[src/rtl/ecc_pkg.sv]
// Shared SECDED definitions: H-matrix column generator, error classes and
// the width rule that every instance must satisfy.
package ecc_pkg;

    typedef enum logic [1:0] {ERR_NONE, ERR_DATA_CE, ERR_CHK_CE, ERR_UE} err_class_t;

    // Column i: i-th integer >= 3 that is not a power of two, MSB set when
    // needed so every data column has odd weight.
    function automatic logic [31:0] ecc_col(input int i, input int r);
        logic [31:0] low;
        int          cnt;
        low = '0;
        cnt = 0;
        for (int n = 3; n < (1 << (r - 1)); n++) begin
            if ((n & (n - 1)) != 0) begin
                if (cnt == i) low = 32'(n);
                cnt++;
            end
        end
        if (($countones(low) % 2) == 0) low[r-1] = 1'b1;
        return low;
    endfunction

    function automatic bit ecc_width_ok(input int d, input int r);
        return ((1 << (r - 1)) - r) >= d;
    endfunction

endpackage

[src/rtl/ecc_parity_gen.sv]
// Combinational SECDED check-bit generator: p[k] = XOR of data bits whose
// H column has bit k set.
module ecc_parity_gen
    import ecc_pkg::*;
#(
    parameter int DATA_WIDTH   = 26,
    parameter int PARITY_WIDTH = 6
) (
    input  logic [DATA_WIDTH-1:0]   i_data,
    output logic [PARITY_WIDTH-1:0] o_parity
);

    logic [DATA_WIDTH-1:0][PARITY_WIDTH-1:0] w_col;

    for (genvar i = 0; i < DATA_WIDTH; i++) begin : g_col
        localparam logic [31:0] COL = ecc_col(i, PARITY_WIDTH);
        assign w_col[i] = COL[PARITY_WIDTH-1:0];
    end

    always_comb begin
        o_parity = '0;
        for (int i = 0; i < DATA_WIDTH; i++)
            if (i_data[i]) o_parity = o_parity ^ w_col[i];
    end

endmodule

[src/rtl/ecc_secded_pipe.sv]
// Pipelined SECDED encoder (1 stage, with error injection) and decoder
// (syndrome stage + correct stage), plus error counters and first-UE capture.
module ecc_secded_pipe
    import ecc_pkg::*;
#(
    parameter int DATA_WIDTH   = 26,
    parameter int PARITY_WIDTH = 6,
    parameter int TAG_W        = 8,
    parameter int CNT_W        = 16
) (
    input  logic                               clk,
    input  logic                               rst_n,
    input  logic                               i_enc_valid,
    output logic                               o_enc_ready,
    input  logic [DATA_WIDTH-1:0]              i_enc_data,
    output logic                               o_enc_out_valid,
    input  logic                               i_enc_out_ready,
    output logic [DATA_WIDTH-1:0]              o_enc_out_data,
    output logic [PARITY_WIDTH-1:0]            o_enc_out_parity,
    input  logic                               i_inject_arm,
    input  logic [DATA_WIDTH+PARITY_WIDTH-1:0] i_inject_mask,
    input  logic                               i_dec_valid,
    output logic                               o_dec_ready,
    input  logic [DATA_WIDTH-1:0]              i_dec_data,
    input  logic [PARITY_WIDTH-1:0]            i_dec_parity,
    input  logic [TAG_W-1:0]                   i_dec_tag,
    output logic                               o_dec_out_valid,
    input  logic                               i_dec_out_ready,
    output logic [DATA_WIDTH-1:0]              o_dec_out_data,
    output logic [TAG_W-1:0]                   o_dec_out_tag,
    output logic                               o_dec_out_sbit,
    output logic                               o_dec_out_dbit,
    input  logic                               i_bypass,
    input  logic                               i_cnt_clr,
    output logic [CNT_W-1:0]                   o_sbit_cnt,
    output logic [CNT_W-1:0]                   o_dbit_cnt,
    output logic                               o_first_dbit_vld,
    output logic [TAG_W-1:0]                   o_first_dbit_tag
);

    localparam int DW = DATA_WIDTH;
    localparam int PW = PARITY_WIDTH;

    if (!ecc_width_ok(DATA_WIDTH, PARITY_WIDTH)) begin : g_width_chk
        $fatal(1, "ecc_secded_pipe: PARITY_WIDTH too small for DATA_WIDTH");
    end

    logic [DW-1:0][PW-1:0] w_col;
    for (genvar i = 0; i < DW; i++) begin : g_col
        localparam logic [31:0] COL = ecc_col(i, PW);
        assign w_col[i] = COL[PW-1:0];
    end

    // ---------------- encode ----------------
    logic              r_enc_vld, r_armed;
    logic [DW-1:0]     r_enc_data;
    logic [PW-1:0]     r_enc_par, w_enc_par;
    logic [DW+PW-1:0]  r_mask, w_inj;
    logic              w_enc_acc;

    ecc_parity_gen #(.DATA_WIDTH(DW), .PARITY_WIDTH(PW)) u_enc_par (
        .i_data   (i_enc_data),
        .o_parity (w_enc_par)
    );

    assign o_enc_ready = !r_enc_vld || i_enc_out_ready;
    assign w_enc_acc   = i_enc_valid && o_enc_ready;
    assign w_inj       = r_armed ? r_mask : '0;

    // A new arm wins over the disarm of a coincident accept: it targets the next word.
    always_ff @(posedge clk or negedge rst_n) begin
        if (!rst_n) begin
            r_enc_vld  <= 1'b0;
            r_enc_data <= '0;
            r_enc_par  <= '0;
            r_armed    <= 1'b0;
            r_mask     <= '0;
        end else begin
            if (w_enc_acc) begin
                r_enc_vld  <= 1'b1;
                r_enc_data <= i_enc_data ^ w_inj[DW+PW-1:PW];
                r_enc_par  <= w_enc_par ^ w_inj[PW-1:0];
            end else if (i_enc_out_ready) begin
                r_enc_vld  <= 1'b0;
            end
            if (i_inject_arm) begin
                r_armed <= 1'b1;
                r_mask  <= i_inject_mask;
            end else if (w_enc_acc) begin
                r_armed <= 1'b0;
            end
        end
    end

    assign o_enc_out_valid  = r_enc_vld;
    assign o_enc_out_data   = r_enc_data;
    assign o_enc_out_parity = r_enc_par;

    // ---------------- decode ----------------
    logic [2:1]       r_vld_pipe;
    logic [DW-1:0]    r_s1_data, r_s2_data, w_flip, w_s2_data;
    logic [TAG_W-1:0] r_s1_tag, r_s2_tag;
    logic [PW-1:0]    r_s1_syn, w_dec_par;
    logic             r_s2_sbit, r_s2_dbit, w_s2_sbit, w_s2_dbit;
    logic             w_s2_rdy, w_s1_acc, w_s2_acc;
    err_class_t       w_class;

    ecc_parity_gen #(.DATA_WIDTH(DW), .PARITY_WIDTH(PW)) u_dec_par (
        .i_data   (i_dec_data),
        .o_parity (w_dec_par)
    );

    assign w_s2_rdy    = !r_vld_pipe[2] || i_dec_out_ready;
    assign o_dec_ready = !r_vld_pipe[1] || w_s2_rdy;
    assign w_s1_acc    = i_dec_valid && o_dec_ready;
    assign w_s2_acc    = r_vld_pipe[1] && w_s2_rdy;

    always_comb begin
        w_class = ERR_NONE;
        w_flip  = '0;
        if (r_s1_syn != '0) begin
            w_class = $onehot(r_s1_syn) ? ERR_CHK_CE : ERR_UE;
            for (int i = 0; i < DW; i++) begin
                if (r_s1_syn == w_col[i]) begin
                    w_class   = ERR_DATA_CE;
                    w_flip[i] = 1'b1;
                end
            end
        end
    end

    assign w_s2_data = i_bypass ? r_s1_data : (r_s1_data ^ w_flip);
    assign w_s2_sbit = !i_bypass && (w_class == ERR_DATA_CE || w_class == ERR_CHK_CE);
    assign w_s2_dbit = !i_bypass && (w_class == ERR_UE);

    always_ff @(posedge clk or negedge rst_n) begin
        if (!rst_n) begin
            r_vld_pipe <= '0;
            r_s1_data  <= '0;
            r_s1_tag   <= '0;
            r_s1_syn   <= '0;
            r_s2_data  <= '0;
            r_s2_tag   <= '0;
            r_s2_sbit  <= 1'b0;
            r_s2_dbit  <= 1'b0;
        end else begin
            if (w_s1_acc) begin
                r_vld_pipe[1] <= 1'b1;
                r_s1_data     <= i_dec_data;
                r_s1_tag      <= i_dec_tag;
                r_s1_syn      <= i_dec_parity ^ w_dec_par;
            end else if (w_s2_rdy) begin
                r_vld_pipe[1] <= 1'b0;
            end
            if (w_s2_acc) begin
                r_vld_pipe[2] <= 1'b1;
                r_s2_data     <= w_s2_data;
                r_s2_tag      <= r_s1_tag;
                r_s2_sbit     <= w_s2_sbit;
                r_s2_dbit     <= w_s2_dbit;
            end else if (i_dec_out_ready) begin
                r_vld_pipe[2] <= 1'b0;
            end
        end
    end

    assign o_dec_out_valid = r_vld_pipe[2];
    assign o_dec_out_data  = r_s2_data;
    assign o_dec_out_tag   = r_s2_tag;
    assign o_dec_out_sbit  = r_s2_sbit;
    assign o_dec_out_dbit  = r_s2_dbit;

    // ---------------- counters / capture ----------------
    logic [CNT_W-1:0] r_sbit_cnt, r_dbit_cnt;
    logic             r_first_vld;
    logic [TAG_W-1:0] r_first_tag;
    logic             w_sev, w_dev;

    assign w_sev = r_vld_pipe[2] && i_dec_out_ready && r_s2_sbit;
    assign w_dev = r_vld_pipe[2] && i_dec_out_ready && r_s2_dbit;

    // Events are counted at output transfer so stalled words count exactly once.
    always_ff @(posedge clk or negedge rst_n) begin
        if (!rst_n) begin
            r_sbit_cnt  <= '0;
            r_dbit_cnt  <= '0;
            r_first_vld <= 1'b0;
            r_first_tag <= '0;
        end else if (i_cnt_clr) begin
            r_sbit_cnt  <= {{(CNT_W-1){1'b0}}, w_sev};
            r_dbit_cnt  <= {{(CNT_W-1){1'b0}}, w_dev};
            r_first_vld <= w_dev;
            r_first_tag <= w_dev ? r_s2_tag : '0;
        end else begin
            if (w_sev && (r_sbit_cnt != '1)) r_sbit_cnt <= r_sbit_cnt + 1'b1;
            if (w_dev && (r_dbit_cnt != '1)) r_dbit_cnt <= r_dbit_cnt + 1'b1;
            if (w_dev && !r_first_vld) begin
                r_first_vld <= 1'b1;
                r_first_tag <= r_s2_tag;
            end
        end
    end

    assign o_sbit_cnt       = r_sbit_cnt;
    assign o_dbit_cnt       = r_dbit_cnt;
    assign o_first_dbit_vld = r_first_vld;
    assign o_first_dbit_tag = r_first_tag;

endmodule

[config.mk]
export PLATFORM = asap7
export DESIGN_NAME = ecc_secded_pipe
export DESIGN_NICKNAME = d
export VERILOG_FILES = /design/src/rtl/ecc_pkg.sv /design/src/rtl/ecc_parity_gen.sv /design/src/rtl/ecc_secded_pipe.sv
export SDC_FILE = /design/constraint.sdc
export NUM_CORES = 1
export LEC_CHECK = 0
export BUFFER_PORTS_ARGS = -buffer_cell BUFx2_ASAP7_75t_R
export CAP_MARGIN = 0
export CORE_MARGIN = 2
export CORE_UTILIZATION = 45
export CORNER = WC
export DETAILED_ROUTE_END_ITERATION = 6
export GPL_ROUTABILITY_DRIVEN = 0
export GPL_TIMING_DRIVEN = 0
export PLACE_DENSITY = 0.68
export SKIP_LAST_GASP = 1
export SLEW_MARGIN = 20
export SYNTH_ARGS = -nofsm -noshare
export SYNTH_HDL_FRONTEND = slang
export SYNTH_SLANG_ARGS = --single-unit
[constraint.sdc]
# times in ps, capacitances in fF
create_clock -name clk -period 630 [get_ports clk]
set_input_delay 189 -clock clk [delete_from_list [all_inputs] [get_ports clk]]
set_output_delay 189 -clock clk [all_outputs]
set_load 2 [all_outputs]
==> flow_summary.toml, run 1 <==
[status]
status = "complete, no violations"

[worst_hold_path]
hold_path.class = "input pin to async pin"

[worst_setup_path]
crit_start = "r_vld_pipe[2]"
cp.arrival_ps = 402
worstPathRequired_ps = 441
critPathMaxFanout = 8
cp-start-kind = "register"
cp_slowest_stage_delay_ps = 126
rr_startpoint = "o_dbit_cnt[0]"
cpMaxStageDelayCell = "DFFASRHQNx1"
crit_type = "register to primary output"
cp_common_cell = "BUFx2"
cp-end-kind = "primary output"
crit_chain = "OR3x1 -> BUFx2 -> BUFx2"

[timing]
finalCritPeriodShare = 0.938
max_slew_margin = 0.628
rsz0062_at_grt = "no"
skew_ps = 9.95
period_needed_ps = 591
setup_viol = 0
slew_violations = 0
hold_viol_final = 0
fmax_ghz = 1.69
tightest_slew_ps = 119

[clocking]
clockBufferDepth = 2
cts_resized = 0
clk_latency_ps = 129
cts_buffers = 17
htree_levels = 4
cts_tree = "built"
clk_pin_slew_worst_paths_ps = 30
cts-root-buf = "BUFx4"
cts_setup_buffers = 0
holdBufCountCts = 0
cts_sinks = 185

[placed_design]
numPortBuffers = 217
dp_cells = 1572
place_area_sq_um = 183
dp_hpwl_microns = 2940

[power]
p_per_area_nw_per_um2 = 4620
leakagePower_nw = 1790
ir_worst_vdd_mv = 1.64

[global_route]
use_m3 = 0.179
grt_max_degree = 56
use_m4 = 0.0289
grt_pass1_wl_microns = 5520
grt.overflow.total = 0
grtUsagem2 = 0.185
track_usage = 0.0859
grt-busiest-layer = "M2"
grt_pass1_vias = 9666

[finish]
drive_gt1_frac = 0.366
post-route-cell-area_sq_um = 189
nets = 1564
diodes = 0
fin_cells = 1603
syn_to_final_growth_pct = 22.6

[detailed_routing]
drt-initial-drc-count = 217
via_per_inst = 6.61
postRouteAntennaNets = 0
drc_errors = 0
vias = 10600
drt-pass1-iter-count = 4
routed_wl_microns = 3620
wl_per_cell_microns = 2.26

[job]
maxCapViolCount = 0

[logic_synthesis]
synth.yosys.seq_area_share = 0.456
syn_area_sq_um = 154
syn_area_per_cell_sq_um = 0.149
synth_seq_cells = 185
yosysUniqueCellTypes = 24
ys_warn_count = 1
syn_inst = 1034

[die]
die-width_microns = 22.5
io_pins = 220
initial_core_util = 0.462
fp-row-count = 67
fp.coreArea_sq_um = 333
die-area_sq_um = 506
die_y_microns = 22.5
## area by class of cell
cell class,count,area [sq um]
multi-input cells,674,74.7
clock buffers,21,3.92
repair buffers,220,17.2
well taps,134,3.91
tie cells,185,8.09
flip-flops and latches,185,70.1
clock inverters,10,1.63
plain buffers,48,3.50
fillers,1855,145
inverters,126,5.51
## cell families after synthesis
logic type             after synthesis  synth area share
AO/OA/AOI/OAI                      213             0.141
XOR/XNOR                           163             0.170
buffers and inverters              174            0.0586
flip-flops                         185             0.456
other                                1          0.000284
AND/OR/NAND/NOR                    298             0.174
## per-stage QoR
stage,utilization,worst slack [ps],total power (W),hold WS [ps],setup TNS [ps]
floorplan,-,109,0.000580,80.7,0
global placement,0.545,-154,0.000660,82.7,-25211
detailed placement,0.550,72.2,0.000665,83.7,0
CTS,0.566,33.4,0.000877,61.8,0
global route,0.566,20.3,0.000905,56.3,0
finish,0.566,39.0,0.000872,64.7,0
## cells in the mapped netlist
| master | instances | area share |
|---|---|---|
| DFFASRHQNx1 | 185 | 0.46 |
| XNOR2x2 | 133 | 0.14 |
| INVx1 | 126 | 0.036 |
| AO21x1 | 108 | 0.061 |
| NOR2x1 | 76 | 0.043 |
| AND3x1 | 51 | 0.029 |
| OR3x1 | 51 | 0.029 |
| BUFx2 | 48 | 0.023 |
| AND2x2 | 47 | 0.027 |
| OAI21x1 | 38 | 0.029 |
| AOI21x1 | 36 | 0.027 |
| XOR2x2 | 27 | 0.028 |
| NAND2x1 | 26 | 0.015 |
| OR4x1 | 22 | 0.015 |
| OA21x2 | 17 | 0.011 |
| OR2x2 | 13 | 0.0074 |
| OR5x1 | 11 | 0.0083 |
| OAI22x1 | 10 | 0.0095 |
| XNOR2x1 | 3 | 0.0034 |
| OA211x2 | 2 | 0.0015 |
| AND5x1 | 1 | 0.00076 |
| AO22x1 | 1 | 0.00085 |
| AO32x1 | 1 | 0.00076 |
| TIEHIx1 | 1 | 0.00028 |
## final timing paths
path                            slack [ps]  depth (start not counted)                   to
worst max register to register          66                          6       o_dbit_cnt[12]
worst min-delay path                    65                          1          r_s1_tag[7]
worst min register to register          76                          1  o_first_dbit_tag[1]
max in group asynchronous              389                          3      o_enc_out_valid
worst max-delay path                    39                          3          o_dec_ready
min in group clk                        76                          1  o_first_dbit_tag[1]
## cell usage in the layout, fill, tap and decap left out
cell	synthesis	layout
OR4x1	22	22
DFFASRHQNx1	185	185
OR3x1	51	51
AND3x1	51	51
OAI22x1	10	10
AOI21x1	36	36
AND5x1	1	1
AO21x1	108	108
AO32x1	1	1
INVx1	126	126
BUFx10	0	18
OA211x2	2	2
XOR2x2	27	27
XNOR2x2	133	133
OR5x1	11	11
INVx6	0	1
TIEHIx1	1	185
OR2x2	13	13
OA21x2	17	17
BUFx4	0	1
AND2x2	47	47
BUFx8	0	1
XNOR2x1	3	3
INVx3	0	2
OAI21x1	38	38
CKINVDCx5p33	0	3
BUFx2	48	266
NOR2x1	76	76
NAND2x1	26	26
INVx5	0	4
BUFx24	0	3
AO22x1	1	1
## metal layers
layer  up-vias  routed length [microns]
M7           -                        0
M6           0                        0
M5           0                      155
M4         137                      349
M3         653                     1820
M2        5808                     1290
M1        4002                        -
## critical path: cells and delay by family, from the launching register on
family,cells,cell delay [ps]
buffers and inverters,2,90
and+or+nand+nor,1,58
DFF,1,126
## sequential cells by signal (all words and copies together) (netlist names), 8 cells and up
| name | count |
|---|---|
| o_sbit_cnt | 16 |
| r_s1_tag | 8 |
| r_s1_data | 26 |
| o_first_dbit_tag | 8 |
| o_dec_out_data | 26 |
| o_enc_out_data | 26 |
| o_dec_out_tag | 8 |
| r_mask | 32 |
| o_dbit_cnt | 16 |
## report_power, final
part / total (W) / switching, W / internal, W
clock network: 0.000214 / 0.000105 / 0.000108
registers: 0.000309 / 0.0000340 / 0.000275
logic: 0.000349 / 0.000163 / 0.000185
total: 0.000872 / 0.000302 / 0.000568
No activity file was read; power rests on OpenSTA's default activity.
==> run 2, diff against run 1 <==
PLACE_DENSITY = 0.71   (was 0.68)
SLEW_MARGIN = 30   (was 20)
clock period = 500 ps   (was 630 ps; I/O delays follow)
==> flow_summary.toml, run 2 (same netlist as run 1, synthesis figures left out) <==
[status]
status = "finished with violations"
violations = "setup timing"

[finish]
fill_cells = 1745
syn_to_final_growth_pct = 24.4
nets = 1592
seq_area_sq_um = 70.1
largest-register = "r_mask"
diodes = 0
post-route-cell-area_sq_um = 191
layout_common_cells = "285 x BUFx2, 185 x DFFASRHQNx1, 185 x TIEHIx1"
multi_input_area_sq_um = 74.7
fin_cells = 1631
final_common_cell = "BUFx2"
largest_reg_flops = 32
drive_gt1_frac = 0.379

[worst_setup_path]
crit_chain = "OR5x1 -> OR5x1 -> BUFx3 -> OR5x1 -> OR4x1 -> AOI21x1"
critPathMaxFanout = 3
rr_startpoint = "o_sbit_cnt[3]"
cp_slowest_stage_delay_ps = 97
worstPathRequired_ps = 592
r2r-end = "o_sbit_cnt[15]"
cp_common_cell = "OR5x1"
crit_type = "register to register"
cp.arrival_ps = 597
cpMaxStageDelayCell = "DFFASRHQNx1"
cp-end-kind = "register"
rr_worst_depth = 6
cp-start-kind = "register"
ff2ff_setup_slack_ps = -5

[timing]
period_needed_ps = 505
fmax_ghz = 1.98
tightest_slew_ps = 117
rsz0062_at_grt = "yes"
hold_viol_final = 0
setup_ws_ps = -5.06
skew_ps = 9.93
max_slew_margin = 0.636
finalCritPeriodShare = 1.01
setup_viol = 3
slew_violations = 0
whs_ps = 16.6

[global_route]
use_m3 = 0.183
grt.overflow.total = 0
track_usage = 0.0861
grt_pass1_vias = 9840
grt_max_degree = 48
grt_pass1_wl_microns = 5520
use_m4 = 0.0277
grt-busiest-layer = "M3"
grtUsagem2 = 0.176

[clocking]
cts_sinks = 185
clk_latency_ps = 130
holdBufCountCts = 0
clk_pin_slew_worst_paths_ps = 28
htree_levels = 4
cts_tree = "built"
cts-root-buf = "BUFx4"
clockBufferDepth = 2
cts_buffers = 17

[die]
io_pins = 220
fp.coreArea_sq_um = 333
die_y_microns = 22.5
initial_core_util = 0.462
die-area_sq_um = 506
die-width_microns = 22.5
fp-row-count = 67

[detailed_routing]
drt-initial-drc-count = 178
drt-pass1-iter-count = 4
postRouteAntennaNets = 0
drc_errors = 0
routed_wl_microns = 3620
wl_per_cell_microns = 2.22
via_per_inst = 6.62
vias = 10801

[job]
maxCapViolCount = 0

[power]
p_per_area_nw_per_um2 = 5790
leakagePower_nw = 1840
ir_worst_vdd_mv = 2.24

[placed_design]
place_area_sq_um = 183
dp_hpwl_microns = 2950
numPortBuffers = 217
dp_cells = 1573

[worst_hold_path]
hold_path.class = "input pin to async pin"
run 2: worst max path at each step:
stage / startpoint / end / slack, ps / cells past startpoint
after global routing: o_sbit_cnt[3] / o_sbit_cnt[15] / -15 / 6
after CTS: r_vld_pipe[2] / o_dec_ready / -7 / 2
after detailed placement: o_dbit_cnt[0] / o_dbit_cnt[12] / -52 / 6
after floorplan: o_dbit_cnt[0] / o_dbit_cnt[12] / -18 / 6
after global placement: rst_n / r_mask[17] / -239 / 1
final: o_sbit_cnt[3] / o_sbit_cnt[15] / -5 / 6
run 2: cell type report:
type,count,area share
multi-input combinational,674,0.390
sequential,185,0.366
timing repair buffer,250,0.103
tie,185,0.0423
inverter,126,0.0288
tap,134,0.0204
clock buffer,19,0.0196
buffer,46,0.0176
clock inverter,12,0.0113
run 2: power by group:
group / internal, W / switching (W)
combinational: 0.000237 / 0.000210
clock: 0.000135 / 0.000138
sequential: 0.000346 / 0.0000402
total: 0.000719 / 0.000387
run 2: stage by stage:
stage / power, W / utilization / TNS, ps / setup slack (ps)
floorplan: 0.000730 / - / -38.4 / -18.1
global placement: 0.000832 / 0.545 / -41826 / -239
detailed placement: 0.000838 / 0.550 / -358 / -51.8
CTS: 0.00111 / 0.572 / -13.1 / -6.68
global route: 0.00115 / 0.575 / -48.4 / -14.9
finish: 0.00111 / 0.575 / -7.35 / -5.06
run 2: timing repair:
item                                    4_1_cts  5_1_grt
endpoints found under the setup margin       22       13
setup buffers                                20        9
endpoints found under the hold margin         0        0
pin swaps                                     8       10
gates resized for setup                       2        6
run 2: metal layers:
layer  vias to the layer above  wire [microns]
M5                           0             206
M1                        4059               -
M6                           0               0
M3                         676            1830
M2                        5905            1230
M4                         161             357
M7                           -               0
run 2: worst max-delay path: cells and delay by family (launching register included):
| family | cells | cell delay, ps |
|---|---|---|
| and+or+nand+nor | 4 | 315 |
| DFF | 1 | 97 |
| buffers and inverters | 1 | 37 |
| AOI/OAI and AO/OA | 1 | 19 |
==> run 3, diff against run 2 <==
SKIP_LAST_GASP = unset   (was 1)
==> flow_summary.toml, run 3 (same netlist as run 1, synthesis figures left out) <==
[status]
status = "finished with violations"
violations = "setup timing"

[timing]
tightest_slew_ps = 116
fin_tns_setup_ps = -6.02
hold_viol_final = 0
setup_viol = 3
fmax_ghz = 1.98
slew_violations = 0
rsz0062_at_grt = "yes"
finalCritPeriodShare = 1.01
max_slew_margin = 0.638
skew_ps = 9.91
period_needed_ps = 505
setup_ws_ps = -4.62

[global_route]
grt_pass1_vias = 9840
grt.overflow.total = 0
grt_max_degree = 48
grt_pass1_wl_microns = 5520
track_usage = 0.0861

[die]
io_pins = 220
fp-row-count = 67
die-width_microns = 22.5
initial_core_util = 0.462
die-area_sq_um = 506
fp.coreArea_sq_um = 333
die_y_microns = 22.5

[worst_setup_path]
rr_startpoint = "o_sbit_cnt[3]"
crit_chain = "OR5x1 -> OR5x1 -> BUFx3 -> OR5x1 -> OR4x1 -> AOI21x1"
cpMaxStageDelayCell = "DFFASRHQNx1"
crit_start = "o_sbit_cnt[3]"
critPathMaxFanout = 3
worstPathRequired_ps = 592
ff2ff_setup_slack_ps = -5
cp_common_cell = "OR5x1"
worst-path-buf-inv = 1
cp-end-kind = "register"
path_delay_family = "simple AND/OR/NAND/NOR gates"
crit_type = "register to register"
cp_slowest_stage_delay_ps = 97
cp-start-kind = "register"
cp.arrival_ps = 596

[finish]
diodes = 0
nets = 1592
layout_common_cells = "285 x BUFx2, 185 x DFFASRHQNx1, 185 x TIEHIx1"
final_common_cell = "BUFx2"
largest_reg_flops = 32
syn_to_final_growth_pct = 24.4
largest-register = "r_mask"
drive_gt1_frac = 0.379
fill_cells = 1745

[detailed_routing]
postRouteAntennaNets = 0
via_per_inst = 6.62
drt-pass1-iter-count = 4
vias = 10804
drt-initial-drc-count = 174
drc_errors = 0
wl_per_cell_microns = 2.22
routed_wl_microns = 3630

[clocking]
cts_buffers = 17
clockBufferDepth = 2
cts_tree = "built"
clk_pin_slew_worst_paths_ps = 27
cts_sinks = 185
cts-root-buf = "BUFx4"
clk_latency_ps = 130
htree_levels = 4

[worst_hold_path]
hold_path.class = "input pin to async pin"

[power]
ir_worst_vdd_mv = 2.24
p_per_area_nw_per_um2 = 5790
p_total_w = 0.00111
leakagePower_nw = 1840

[job]
maxCapViolCount = 0

[placed_design]
dp_hpwl_microns = 2950
numPortBuffers = 217
-- run 3: cell counts in the layout (fill, tap and decap cells not counted) --
Identical to the previous run, type by type.
-- run 3: final timing paths --
kind / to / cells after the start
min in group clk: r_mask[18] / 2
max reg2reg: o_sbit_cnt[15] / 6
max in group asynchronous: o_enc_out_data[8] / 4
max: o_sbit_cnt[15] / 6
min: r_s1_tag[4] / 1
min reg2reg: o_first_dbit_tag[3] / 1
-- run 3: worst register-to-register path: stages (launching register included) --
cell         delay (ps)
DFFASRHQNx1          97
OR5x1                88
OR5x1                81
BUFx3                37
OR5x1                82
OR4x1                66
AOI21x1              19
-- run 3: final cells by class --
class	instances	area, sq um	share of cell area
inverters	126	5.51	0.0288
flip-flops and latches	185	70.1	0.366
repair buffers	250	19.8	0.103
tie cells	185	8.09	0.0423
well taps	134	3.91	0.0204
multi-input cells	674	74.7	0.390
plain buffers	46	3.37	0.0176
clock buffers	19	3.75	0.0196
clock inverters	12	2.16	0.0113
-- run 3: power by group --
| group | switching [W] | internal [W] |
|---|---|---|
| combinational | 0.000209 | 0.000237 |
| clock | 0.000138 | 0.000135 |
| sequential | 0.0000401 | 0.000346 |
-- run 3: through the flow --
step | cells | util | hold WS (ps) | setup slack (ps) | area [sq um]
floorplan | 1218 | - | 80.7 | -18.1 | 162
global placement | 1569 | 0.545 | 82.6 | -239 | 182
detailed placement | 1573 | 0.550 | 83.6 | -51.8 | 183
CTS | 1622 | 0.572 | 11.3 | -6.68 | 191
global route | 1631 | 0.575 | 7.39 | -14.9 | 191
finish | 1631 | 0.575 | 16.5 | -4.62 | 191
-- run 3: timing repair --
| item | in CTS | in global routing |
|---|---|---|
| endpoints found under the setup margin | 22 | 13 |
| gates resized for setup | 2 | 6 |
| hold buffers | 0 | 0 |
| pin swaps | 8 | 12 |
| setup buffers | 20 | 9 |
-- run 3: metal layers --
metal	vias up	routed length, microns	GRT usage
M1	4059	-	-
M2	5905	1230	0.176
M3	677	1830	0.183
M4	163	358	0.0277
M5	0	206	0.0320
M6	0	0	0
M7	-	0	0
